## src/rtl/piso_dot_product_ctrl.sv

```systemverilog
// Sequencer for an N-word PISO stage: loads it, shifts it out word by word,
// and accumulates the dot product of the words with captured coefficients.
module piso_dot_product_ctrl #(
    parameter int DW = 16,
    parameter int CW = 16,
    parameter int N  = 8,
    parameter int AW = DW + CW + 3
) (
    input  logic          clk,
    input  logic          rst,
    input  logic          start,
    input  logic [CW-1:0] c0,
    input  logic [CW-1:0] c1,
    input  logic [CW-1:0] c2,
    input  logic [CW-1:0] c3,
    input  logic [CW-1:0] c4,
    input  logic [CW-1:0] c5,
    input  logic [CW-1:0] c6,
    input  logic [CW-1:0] c7,
    input  logic [DW-1:0] piso_out,
    output logic          piso_sel,
    output logic          piso_en,
    output logic          busy,
    output logic [AW-1:0] result,
    output logic          result_valid
);

    localparam int IW = (N > 1) ? $clog2(N) : 1;

    localparam logic [1:0] IDLE = 2'd0;
    localparam logic [1:0] LOAD = 2'd1;
    localparam logic [1:0] ACC  = 2'd2;
    localparam logic [1:0] DONE = 2'd3;

    logic [1:0]       state;
    logic [IW-1:0]    idx;
    logic [AW-1:0]    acc;
    logic [AW-1:0]    acc_next;
    logic [DW+CW-1:0] prod;
    logic [CW-1:0]    creg [N];
    logic [CW-1:0]    cin  [N];
    logic             last;
    logic             take;

    assign cin[0] = c0;
    assign cin[1] = c1;
    assign cin[2] = c2;
    assign cin[3] = c3;
    assign cin[4] = c4;
    assign cin[5] = c5;
    assign cin[6] = c6;
    assign cin[7] = c7;

    assign last     = (idx == IW'(N - 1));
    assign take     = start && (state == IDLE || state == DONE);
    assign prod     = {{CW{1'b0}}, piso_out} * {{DW{1'b0}}, creg[idx]};
    assign acc_next = acc + AW'(prod);

    // Control outputs depend only on registered state, never on start.
    assign piso_sel     = (state == LOAD);
    assign piso_en      = (state == ACC) && !last;
    assign busy         = (state == LOAD) || (state == ACC);
    assign result_valid = (state == DONE);

    always_ff @(posedge clk or posedge rst) begin
        if (rst) begin
            state  <= IDLE;
            idx    <= '0;
            acc    <= '0;
            result <= '0;
            for (int i = 0; i < N; i++) creg[i] <= '0;
        end else begin
            case (state)
                IDLE, DONE: begin
                    if (take) begin
                        state <= LOAD;
                        for (int i = 0; i < N; i++) creg[i] <= cin[i];
                    end else begin
                        state <= IDLE;
                    end
                end
                LOAD: begin
                    acc   <= '0;
                    idx   <= '0;
                    state <= ACC;
                end
                ACC: begin
                    acc <= acc_next;
                    idx <= idx + 1'b1;
                    if (last) begin
                        result <= acc_next;
                        state  <= DONE;
                    end
                end
                default: state <= IDLE;
            endcase
        end
    end

endmodule

```

## config.mk

```make
export PLATFORM = ihp-sg13g2
export DESIGN_NAME = piso_dot_product_ctrl
export DESIGN_NICKNAME = d
export VERILOG_FILES = /design/src/rtl/piso_dot_product_ctrl.sv
export SDC_FILE = /design/constraint.sdc
export NUM_CORES = 1
export LEC_CHECK = 0
export BUFFER_PORTS_ARGS = -buffer_cell sg13g2_buf_2
export CAP_MARGIN = 25
export CORE_MARGIN = 24
export CORE_UTILIZATION = 35
export CTS_BUF_LIST = sg13g2_buf_8 sg13g2_buf_16
export CTS_CLUSTER_SIZE = 7
export DETAILED_ROUTE_END_ITERATION = 16
export SYNTH_ARGS = -nofsm -noshare
export SYNTH_HDL_FRONTEND = slang
export SYNTH_SLANG_ARGS = --single-unit
export TNS_END_PERCENT = 30
```

## constraint.sdc

```tcl
create_clock -name clk -period 5.45 [get_ports clk]
set_clock_uncertainty 0.2 [all_clocks]
set_input_delay 0 -clock clk [delete_from_list [all_inputs] [get_ports clk]]
set_output_delay 0 -clock clk [all_outputs]
set_load 0.01 [all_outputs]
```

# After elaboration in Yosys (flattened, before gate mapping)

Index checks and enable logic that the tools add are counted.

Register bits: 203
Input port bits: 147

$add $sub $neg: 2
Equality and inequality tests: 5
Order comparisons: 1
Bitwise logic cells: 1
Multipliers: 1
Reductions and logical operators: 10
Muxes and demuxes: 8

Operator list:

| operator                                                  | number |
|---|---|
| case mux 35 bit (2 select lines)                          | 1 |
| binary-select mux 16 bit (select 3 bit)                   | 1 |
| adder 35 x 32 -> 35 bit                                   | 1 |
| multiplier 16 x 16 -> 32 bit                              | 1 |
| 2-to-1 mux 16 bit                                         | 2 |
| case mux 2 bit (3 select lines)                           | 1 |
| case mux 3 bit (2 select lines)                           | 1 |
| == test 2 bit (second input constant)                     | 2 |
| greater-or-equal comparator 4 bit (second input constant) | 1 |
| inverter 3 -> 4 bit                                       | 1 |
| AND reduction 2 bit                                       | 2 |
| adder 3 x 1 -> 3 bit (second input constant)              | 1 |
| == test 3 bit (second input constant)                     | 1 |
| == test 2 x 1 -> 1 bit (second input constant)            | 1 |
| logical AND 1 bit                                         | 2 |
| logical NOT 2 bit                                         | 1 |
| logical OR 1 bit                                          | 2 |
| 2-to-1 mux 2 bit                                          | 1 |
| inequality test 2 bit (second input constant)             | 1 |
| nonzero test 2 bit                                        | 1 |
| OR reduction 2 bit                                        | 1 |
| logical NOT 1 bit                                         | 1 |
| 2-to-1 mux 1 bit                                          | 1 |

# Longest topological paths before layout

Gate-level depths: netlist of the first run.

Word-level depth: 7
Mapped depth: 38
Depth with buffers taken out: 27

# Worst setup path after synthesis of the first run

OpenSTA, ideal clock, no wires.

Kind: reg2reg
Start: register idx[0]
End: register acc[32]
Clock period less this slack: 4.712 ns
Setup time: 0.122 ns
Required time: 5.128 ns
Stages on the path, launching flop included: 36
Setup slack: 0.738 ns
Buffers on the path: 9
Data arrival time: 4.390 ns
Path through: dfrbpq_1 > buf_16 > buf_16 > buf_16 > mux2_2 > nor2_2 > nor4_2 > buf_8 > buf_16 > nand2_2 > o21ai_1 > xnor2_1 > mux2_1 > o21ai_1 > buf_1 > xnor2_1 > xnor2_1 > mux2_2 > a221oi_1 > buf_4 > nand3_1 > a221oi_1 > o21ai_1 > a221oi_1 > o21ai_1 > o21ai_1 > a21o_2 > buf_8 > nand3_1 > and3_2 > and3_2 > or3_1 > buf_4 > xnor2_1 > and2_1 > mux2_1

Word-level cells in the longest chain between the ends: 7

RTL lines:

| item                                                  | RTL line | source |
|---|---|---|
| start: declaration                                    | 36       | `logic [IW-1:0] idx;` |
| start signal: assignment                              | 89       | `idx <= idx + 1'b1;` |
| inverter 3 -> 4 bit (implied by the code)             | 56       | `assign prod = {{CW{1'b0}}, piso_out} * {{DW{1'b0}}, creg[idx]};` |
| binary-select mux 16 bit (select 3 bit)               | 56       |  |
| 2-to-1 mux 16 bit (implied by the code) (2 in series) | 56       |  |
| multiplier 16 x 16 -> 32 bit                          | 56       |  |
| adder 35 x 32 -> 35 bit                               | 57       | `assign acc_next = acc + AW'(prod);` |
| case mux 35 bit (2 select lines)                      | 73       | `case (state)` |
| end signal: assignment                                | 88       | `acc <= acc_next;` |
| end: declaration                                      | 37       | `logic [AW-1:0] acc;` |

No other way between the ends. The select of a mux whose other input is x is not followed.
A chain may end at the register's enable or synchronous reset.

# Worst setup path after layout of the first run

Start: register idx[1]
End: register result[34]

Word-level cells in the longest chain between the ends: 6
Elaborated cells on any way between the ends: 8
Classes of those cells: 1 x add/sub; 1 x mul; 1 x eq/ne; 3 x mux; 1 x bitwise; 1 x reduce/logical

RTL lines:

| item                                                  | RTL line | source |
|---|---|---|
| inverter 3 -> 4 bit (implied by the code)             | 56       |  |
| binary-select mux 16 bit (select 3 bit)               | 56       |  |
| 2-to-1 mux 16 bit (implied by the code) (2 in series) | 56       |  |
| multiplier 16 x 16 -> 32 bit                          | 56       |  |
| adder 35 x 32 -> 35 bit                               | 57       |  |
| end signal: assignment                                | 91       | `result <= acc_next;` |
| end: declaration                                      | 24       | `output logic [AW-1:0] result,` |

Several ways; a longest one is shown, not always the timed one. The select of a mux whose other input is x is not followed.

==> qor.csv, run 1 <==
metric,value,unit
die area,153000,um^2
sequential fraction of the synthesis area,0.241,
number of global-route vias before repair,22100,
Starting DRT DRC Count,1469,
core footprint,117000,um^2
max_cap viols,0,
Initial Utilization,0.353,
synth top area cells,"dfrbpq_1 24%, xnor2_1 12%, mux2_1 8.8%",
total CTS buffers,39,
clk slew on worst S/H paths,20,ps
Final #Nets,3793,
final hold vios,0,
Post-synth top flop,dfrbpq_1,
Syn-to-layout area delta,16.5,%
crit path time final,5240,ps
Yosys top cell area share,0.241,
delay of the slowest cell on the worst path,260,ps
fmax,191,MHz
I/O pin count,186,
clock sink count,203,
WL final,105000,um
input/output buffers,185,
detailed-route DRC error count,0,
Root Driver,buf_16,
crit path DAT,5200,ps
Longest Clk Path Bufs,3,
total inserted antenna cells,0,
Die Span Y,391,um
CP Capture Type,flip-flop,
area of the multi-input gates,27800,um^2
Fillers,7304,
Worst Tran Pin Value,408,ps
Via density,6.33,
Syn Inst Count,3087,
Hold Crit Class,reg2reg,
GR Overflow Total,0,
CP Max Fanout,8,
share of cells above drive strength 1,0.115,
die width,391,um
Sequential Area,9950,um^2
gp weighted congestion,0.576,
first-pass GRT wire length,156000,um
H-tree levels,3,
total track usage,0.0862,
final worst-path cycle share,0.961,
DPL Wire Length,81800,um
Syn. warnings,1,
wire per inst,28.8,um
synth unique cells,45,
Worst Setup Start Kind,flip-flop,
Rel. slew slack,0.837,
via count,23100,
cell at the slowest stage of the critical path,dfrbpq_2,
Post-Syn Nets,3234,
synthesis-stage register bit count,203,
fin. max-slew vios,0,
unrepaired setup endpoints after global routing,yes,
Post-Synthesis Cell Area,41300,um^2
Setup Viol. Count Final,0,
row count,90,
CTS tree,built,
status,completed,
largest net degree at the start of global routing,9,
WS Path Type,reg2reg,
Util after Layout,0.412,
"area leader, netlist",dfrbpq_1,
tap cells,0,
"Avg Cell Area, Syn",13.4,um^2
max-fanout violation count,0,
Pre-Repair DR Iteration Count,5,
DRT antenna net count,0,
Worst-Skew Late Latency,280,ps
initial antenna violation count,0,
Crit path required time,5410,ps
-- routing by layer --
metal / vias up / wire length, um / part of all wire / global-route usage
Metal5: - / 23 / 0.00022 / 0
Metal3: 667 / 46500 / 0.44 / 0.140
Metal1: 11700 / - / - / -
Metal2: 10700 / 53900 / 0.51 / 0.209
Metal4: 2 / 4740 / 0.045 / 0.00226
-- worst max-delay path: cells and delay by family (launching register included) --
kind,cells,cell delay [ps]
flip-flops,1,260
buffers and inverters,10,1140
AND/OR/NAND/NOR,13,1600
multiplexers,2,250
XOR/XNOR,5,630
AO/OA/AOI/OAI,7,1060
-- cells in the final DEF (no fill, tap or decap), types with 10 or more instances in the layout --
master         count
a21o_1           109
a21oi_1          138
a21oi_2           15
a221oi_1          35
a22oi_1           74
and2_1            72
and3_1            25
and4_1            11
buf_1            403
buf_16            43
buf_2            258
buf_4             10
buf_8             16
dfrbpq_1         201
dlygate4sd3_1    131
inv_1             79
mux2_1           196
mux2_2            10
mux4_1            12
nand2_1          438
nand2_2           20
nand2b_1          61
nand3_1           87
nand3b_1          23
nand4_1           50
nor2_1           171
nor2b_1           49
nor3_1            52
nor4_1            11
o21ai_1          282
or2_1             43
or3_1             23
xnor2_1          339
xor2_1           110
-- final cells by class --
type,count,share of cell area
multi-input combinational,2502,0.578
sequential,203,0.207
timing repair buffer,819,0.166
clock buffer,42,0.0392
inverter,81,0.00932
clock inverter,1,0.000226
-- flip-flops by register name (all words and copies together), names as in the netlist --
signal / flops
acc: 35
creg: 128
result: 35
idx: 3
state: 2
-- timing repair --
| action | CTS | global route |
|---|---|---|
| pin swaps | 3 | 149 |
| endpoints found under the setup margin | 4 | 9 |
| setup buffers | 4 | 132 |
| hold endpoints to repair | 130 | 0 |
| hold buffers | 131 | 0 |
| cloned | 0 | 0 |
| gates resized for setup | 1 | 89 |
-- cells by family (layout without fill, tap and decap cells) --
kind of cell | Yosys count | after routing | share of synthesized area
simple gates | 1179 | 1179 | 0.247
compound gates | 656 | 656 | 0.163
xor+xnor | 449 | 449 | 0.158
buf+inv | 382 | 943 | 0.0894
mux | 218 | 218 | 0.102
flops | 203 | 203 | 0.241
-- path summary, 6_finish.rpt --
kind                                          from                     end  slack (ps)  cells past startpoint
min in group asynchronous                      rst    creg[46]$_DFFE_PP0P_         250                      3
worst min-delay path            acc[9]$_DFFE_PP0P_      acc[9]$_DFFE_PP0P_          80                      2
worst max-delay path            idx[1]$_DFFE_PP0P_  result[34]$_DFFE_PP0P_         210                     37
max in group asynchronous                      rst    creg[21]$_DFFE_PP0P_        3620                      8
worst min register to register  acc[9]$_DFFE_PP0P_      acc[9]$_DFFE_PP0P_          80                      2
worst max register to register  idx[1]$_DFFE_PP0P_  result[34]$_DFFE_PP0P_         210                     37
-- through the flow --
stage | area, um^2 | setup TNS (ps) | worst slack (ps) | hold WS [ps] | cells
finish | 48100 | 0 | 211 | 77.7 | 3648
global route | 48100 | -85.0 | -67.9 | 5.17 | 3648
CTS | 46700 | 0 | 5.85 | 7.52 | 3517
detailed placement | 42700 | -50.5 | -50.5 | -6.74 | 3339
global placement | 42700 | 0 | 33.3 | -8.36 | 3339
floorplan | 41300 | 0 | 738 | -68.7 | 3087
-- cell usage after synthesis, types with 4 or more instances --
cell type	instances
buf_1	185
buf_2	43
buf_4	37
mux4_1	12
or3_1	23
xor2_1	110
mux2_2	7
o21ai_1	282
xnor2_1	339
buf_8	29
nor2_2	6
nand4_1	50
dfrbpq_1	203
nand2_2	7
nor4_2	6
a21oi_1	148
buf_16	6
nand2b_1	62
nor2_1	172
nand3_1	87
a221oi_1	35
inv_1	79
nor3_1	55
a22oi_1	74
nand3b_1	23
and4_1	11
and3_1	26
a21o_1	111
or4_1	4
or2_1	43
nand2_1	451
nor4_1	12
nor2b_1	51
a21oi_2	5
and3_2	4
and2_1	77
mux2_1	199
Power of run 1 is not shown: default switching activity piles up to over one toggle a cycle in this logic, so the estimate is an artifact.
==> inputs of run 2 (changes only) <==
--- a/config.mk
+++ b/config.mk
@@ -5,6 +5,7 @@
 export SDC_FILE = /design/constraint.sdc
 export NUM_CORES = 1
 export LEC_CHECK = 0
+export ABC_AREA = 1
 export BUFFER_PORTS_ARGS = -buffer_cell sg13g2_buf_2
 export CAP_MARGIN = 25
 export CORE_MARGIN = 24
==> qor.csv, run 2 <==
metric,value,unit,change
synthesis-stage register bit count,203,,unchanged
via count,18500,,was 23100
Largest regs,"creg: 128 flops, acc: 35 flops, result: 35 flops",,unchanged
tap cells,0,,unchanged
Final WS setup,422,ps,was 211 ps
max reg flops,128,,unchanged
number of global-route vias before repair,18800,,was 22100
Worst-Skew Late Latency,280,ps,about the same
Hold Path Depth,4,,was 2
dpl ws,264,ps,was -50.5 ps
Pre-Repair DR Iteration Count,5,,unchanged
Crit path required time,5410,ps,about the same
largest net degree at the start of global routing,9,,unchanged
"count leader, synth",nor2_1,,was nand2_1
Final #Nets,3347,,was 3793
final hold vios,0,,unchanged
cell at the slowest stage of the critical path,dfrbpq_1,,was dfrbpq_2
Initial Utilization,0.357,,was 0.353
Via density,5.79,,was 6.33
clk slew on worst S/H paths,20,ps,about the same
Hold Crit Class,in2reg,,was reg2reg
Root Driver,buf_16,,unchanged
"most common cell after layout, fill and taps aside",nor2_1,,was nand2_1
synth top area cells,"dfrbpq_1 28%, xnor2_1 8.8%, xor2_1 8.7%",,"was dfrbpq_1 24%, xnor2_1 12%, mux2_1 8.8%"
first-pass GRT wire length,124000,um,was 156000 um
WS Path Type,reg2reg,,unchanged
total track usage,0.0769,,was 0.0862
Post-Synthesis Cell Area,35800,um^2,was 41300 um^2
I/O pin count,186,,unchanged
Syn-to-layout area delta,15.8,%,was 16.5%
Syn. warnings,1,,unchanged
Starting DRT DRC Count,864,,was 1469
detailed-route DRC error count,0,,unchanged
Post-Syn Nets,2911,,was 3234
fin. max-slew vios,0,,unchanged
Yosys top cell area share,0.278,,was 0.241
clock sink count,203,,unchanged
Final TNS setup,0,ps,unchanged
synth unique cells,37,,was 45
"Avg Cell Area, Syn",13.0,um^2,was 13.4 um^2
Largest Register,creg,,unchanged
die area,135000,um^2,was 153000 um^2
Metal4 wire length,2740,um,was 4740 um
Rel. slew slack,0.832,,was 0.837
row count,83,,was 90
Syn Inst Count,2764,,was 3087
DPL Wire Length,65100,um,was 81800 um
wire per inst,25.6,um,was 28.8 um
final worst-path cycle share,0.923,,was 0.961
max_cap viols,0,,unchanged
"area leader, netlist",dfrbpq_1,,unchanged
top layer reached by signal wires,Metal4,,was Metal5
wire length on Metal3,37500,um,was 46500 um
synth cell count leaders,"343 x nor2_1, 339 x nand2_1, 217 x xnor2_1",,"was 451 x nand2_1, 339 x xnor2_1, 282 x o21ai_1"
Die Span Y,368,um,was 391 um
DRT antenna net count,0,,unchanged
gp weighted congestion,0.550,,was 0.576
WL final,82000,um,was 105000 um
initial antenna violation count,0,,unchanged
Longest Clk Path Bufs,3,,unchanged
CP Max Fanout,8,,unchanged
Worst Tran Pin Value,421,ps,was 408 ps
Worst Setup Start Kind,flip-flop,,unchanged
GR Overflow Total,0,,unchanged
WL Metal2,41700,um,was 53900 um
crit path DAT,4990,ps,was 5200 ps
total CTS buffers,38,,was 39
"most used cell, CP",nand2_2,,
crit path time final,5030,ps,was 5240 ps
status,completed,,unchanged
FF-to-FF path depth,53,,was 37
die width,368,um,was 391 um
H-tree levels,3,,unchanged
fmax,199,MHz,was 191 MHz
share of cells above drive strength 1,0.134,,was 0.115
max-fanout violation count,0,,unchanged
CP Capture Type,flip-flop,,unchanged
total inserted antenna cells,0,,unchanged
sequential fraction of the synthesis area,0.278,,was 0.241
CTS tree,built,,unchanged
core footprint,100000,um^2,was 117000 um^2
delay of the slowest cell on the worst path,240,ps,was 260 ps
most frequent cells in the layout,"341 x nor2_1, 331 x nand2_1, 217 x xnor2_1",,"was 438 x nand2_1, 403 x buf_1, 339 x xnor2_1"
Post-synth top flop,dfrbpq_1,,unchanged
Setup Viol. Count Final,0,,unchanged
input/output buffers,185,,unchanged
==> run 2: timing repair <==
item                                    in CTS  in global routing
gates resized for setup                      0                 27
setup buffers                                0                 17
hold endpoints to repair                   131                 19
endpoints found under the setup margin       0                 14
hold buffers                               133                 18
==> run 2: logic make-up after synthesis <==
family,Yosys count,share of synthesized area
compound gates,414,0.114
xor+xnor,432,0.175
buf+inv,355,0.0884
flops,203,0.278
mux,97,0.0492
simple gates,1263,0.295
==> run 2: routing by layer <==
layer / global-route usage / up-vias
Metal1: - / 9886
Metal2: 0.179 / 8349
Metal3: 0.131 / 314
Metal4: 0.00204 / 0
Metal5: 0 / -
==> run 2: final cells by class <==
cell class,instances,area (um^2)
timing repair buffer,517,5540
fill,6254,58800
multi-input combinational,2206,22700
clock buffer,41,1860
inverter,234,1400
sequential,203,9950
==> run 2: path summary, 6_finish.rpt <==
kind | start | endpoint | slack [ps]
worst min-delay path | piso_out[0] | acc[0]$_DFFE_PP0P_ | 50
worst max-delay path | idx[0]$_DFFE_PP0P_ | result[33]$_DFFE_PP0P_ | 420
min in group asynchronous | rst | creg[28]$_DFFE_PP0P_ | 220
worst max register to register | idx[0]$_DFFE_PP0P_ | result[33]$_DFFE_PP0P_ | 420
max in group asynchronous | rst | creg[49]$_DFFE_PP0P_ | 3400
worst min register to register | result[20]$_DFFE_PP0P_ | result[20]$_DFFE_PP0P_ | 80
==> run 2: metrics by stage <==
step | util | std cells | cell area [um^2] | hold WS, ps
3_3_place_gp | 0.368 | 2992 | 36900 | -20.8
5_1_grt | 0.413 | 3201 | 41500 | 0.158
2_1_floorplan | - | 2764 | 35800 | -85.9
3_5_place_dp | 0.368 | 2992 | 36900 | -17.4
6_report | 0.413 | 3201 | 41500 | 47.5
4_1_cts | 0.408 | 3166 | 41000 | 9.03
==> run 2: worst max-delay path, delay by kind of cell, from the launching register on <==
kind	cells	cell delay, ps
flip-flops	1	240
AND/OR/NAND/NOR	41	3120
XOR/XNOR	4	530
buffers and inverters	7	760
AO/OA/AOI/OAI	1	80
Power of run 2 is left out for the same reason.
==> inputs of run 3 (changes only) <==
--- a/config.mk
+++ b/config.mk
@@ -8,11 +8,14 @@
 export ABC_AREA = 1
 export BUFFER_PORTS_ARGS = -buffer_cell sg13g2_buf_2
 export CAP_MARGIN = 25
+export CELL_PAD_IN_SITES_DETAIL_PLACEMENT = 0
+export CELL_PAD_IN_SITES_GLOBAL_PLACEMENT = 2
 export CORE_MARGIN = 24
-export CORE_UTILIZATION = 35
+export CORE_UTILIZATION = 39
 export CTS_BUF_LIST = sg13g2_buf_8 sg13g2_buf_16
 export CTS_CLUSTER_SIZE = 7
 export DETAILED_ROUTE_END_ITERATION = 16
+export PLACE_DENSITY_LB_ADDON = 0.1
 export SYNTH_ARGS = -nofsm -noshare
 export SYNTH_HDL_FRONTEND = slang
 export SYNTH_SLANG_ARGS = --single-unit
==> qor.csv, run 3 (synthesis results as in run 2) <==
metric,value,unit,change
row count,79,,was 83
Initial Utilization,0.396,,was 0.357
input/output buffers,185,,unchanged
die width,351,um,was 368 um
final worst-path cycle share,0.925,,was 0.923
crit path time final,5040,ps,was 5030 ps
die area,123000,um^2,was 135000 um^2
Worst R2R Setup Slack,410,ps,was 420 ps
status,completed,,unchanged
Worst Setup Start Kind,flip-flop,,unchanged
max_cap viols,0,,unchanged
FF-to-FF path depth,45,,was 53
most frequent cells in the layout,"338 x nor2_1, 325 x nand2_1, 217 x xnor2_1",,"was 341 x nor2_1, 331 x nand2_1, 217 x xnor2_1"
Fillers,5631,,was 6254
CTS tree,built,,unchanged
max-fanout violation count,0,,unchanged
total CTS buffers,38,,unchanged
WL Metal2,40400,um,was 41700 um
WS Path Type,reg2reg,,unchanged
CP Max Fanout,7,,was 8
gp weighted congestion,0.555,,was 0.550
delay of the slowest cell on the worst path,240,ps,about the same
Syn-to-layout area delta,16.6,%,was 15.8%
DP Area,37100,um^2,was 36900 um^2
via count,18200,,was 18500
Longest Clk Path Bufs,3,,unchanged
Worst-Skew Late Latency,270,ps,was 280 ps
Hold Path Depth,4,,unchanged
number of global-route vias before repair,19100,,was 18800
cell at the slowest stage of the critical path,dfrbpq_2,,was dfrbpq_1
total track usage,0.0884,,was 0.0769
DPL Wire Length,70400,um,was 65100 um
total inserted antenna cells,0,,unchanged
DRT antenna net count,0,,unchanged
fin. max-slew vios,0,,unchanged
Via density,5.62,,was 5.79
largest net degree at the start of global routing,9,,unchanged
Rel. slew slack,0.853,,was 0.832
detailed-route DRC error count,0,,unchanged
Util after Layout,0.462,,was 0.413
final non-filler cell area,41700,um^2,was 41500 um^2
Largest regs,"creg: 128 flops, acc: 35 flops, result: 35 flops",,unchanged
initial antenna violation count,0,,unchanged
Starting DRT DRC Count,594,,was 864
Worst Tran Pin Value,368,ps,was 421 ps
"most common cell after layout, fill and taps aside",nor2_1,,unchanged
WL final,84000,um,was 82000 um
Setup Viol. Count Final,0,,unchanged
clock sink count,203,,unchanged
final hold vios,0,,unchanged
Pre-Repair DR Iteration Count,4,,was 5
clk slew on worst S/H paths,20,ps,about the same
max reg flops,128,,unchanged
first-pass GRT wire length,128000,um,was 124000 um
core footprint,90400,um^2,was 100000 um^2
GR Overflow Total,0,,unchanged
Root Driver,buf_16,,unchanged
Crit path required time,5400,ps,was 5410 ps
tap cells,0,,unchanged
crit path DAT,4990,ps,about the same
Hold Crit Class,in2reg,,unchanged
Largest Register,creg,,unchanged
I/O pin count,186,,unchanged
share of cells above drive strength 1,0.142,,was 0.134
H-tree levels,3,,unchanged
Metal4 wire length,832,um,was 2740 um
fmax,198,MHz,was 199 MHz
"most used cell, CP",nand2_2,,unchanged
Die Span Y,351,um,was 368 um
wire length on Metal3,42700,um,was 37500 um
wire per inst,25.9,um,was 25.6 um
Final TNS setup,0,ps,unchanged
Final #Nets,3387,,was 3347
final hold slack,77.0,ps,was 47.5 ps
CP Capture Type,flip-flop,,unchanged
## run 3: cell types whose count changed in the layout (fill, tap and decap cells not counted), sizes merged
cell         change
buf             +59
dlygate4sd3     -19
## run 3: critical path, delay by kind of cell (launching register included)
kind / cells / cell delay, ps
buffers and inverters: 4 / 450
flip-flops: 1 / 240
AND/OR/NAND/NOR: 29 / 2260
XOR/XNOR: 10 / 1550
AO/OA/AOI/OAI: 2 / 200
## run 3: path summary, 6_finish.rpt
kind | startpoint | endpoint
min reg2reg | result[14]$_DFFE_PP0P_ | result[14]$_DFFE_PP0P_
max in group asynchronous | rst | creg[69]$_DFFE_PP0P_
max | idx[1]$_DFFE_PP0P_ | acc[33]$_DFFE_PP0P_
min | c1[2] | creg[98]$_DFFE_PP0P_
max reg2reg | idx[1]$_DFFE_PP0P_ | acc[33]$_DFFE_PP0P_
min in group asynchronous | rst | result[28]$_DFFE_PP0P_
## run 3: timing repair
item / 4_1_cts / 5_1_grt
setup buffers: 0 / 59
resized for setup: 0 / 47
hold buffers: 132 / 0
hold endpoints to repair: 138 / 0
setup endpoints to repair: 0 / 19
## run 3: through the flow
stage,setup WS [ps],std cells
2_1_floorplan,1150,2764
4_1_cts,119,3182
5_1_grt,-62.2,3241
3_3_place_gp,120,3009
3_5_place_dp,99.8,3009
6_report,409,3241
## run 3: final cells by class
| cell class | count | area, um^2 | area share |
|---|---|---|---|
| sequential | 203 | 9950 | 0.238 |
| multi-input combinational | 2206 | 22800 | 0.546 |
| timing repair buffer | 557 | 5750 | 0.138 |
| inverter | 234 | 1400 | 0.0335 |
| clock buffer | 41 | 1860 | 0.0446 |
## run 3: per-layer routing
metal	vias to the layer above	global-route usage	share of wire
Metal1	9958	-	-
Metal2	8115	0.188	0.48
Metal3	144	0.167	0.51
Metal4	0	0	0.0099
Metal5	-	0	0
Power of run 3 is left out for the same reason.
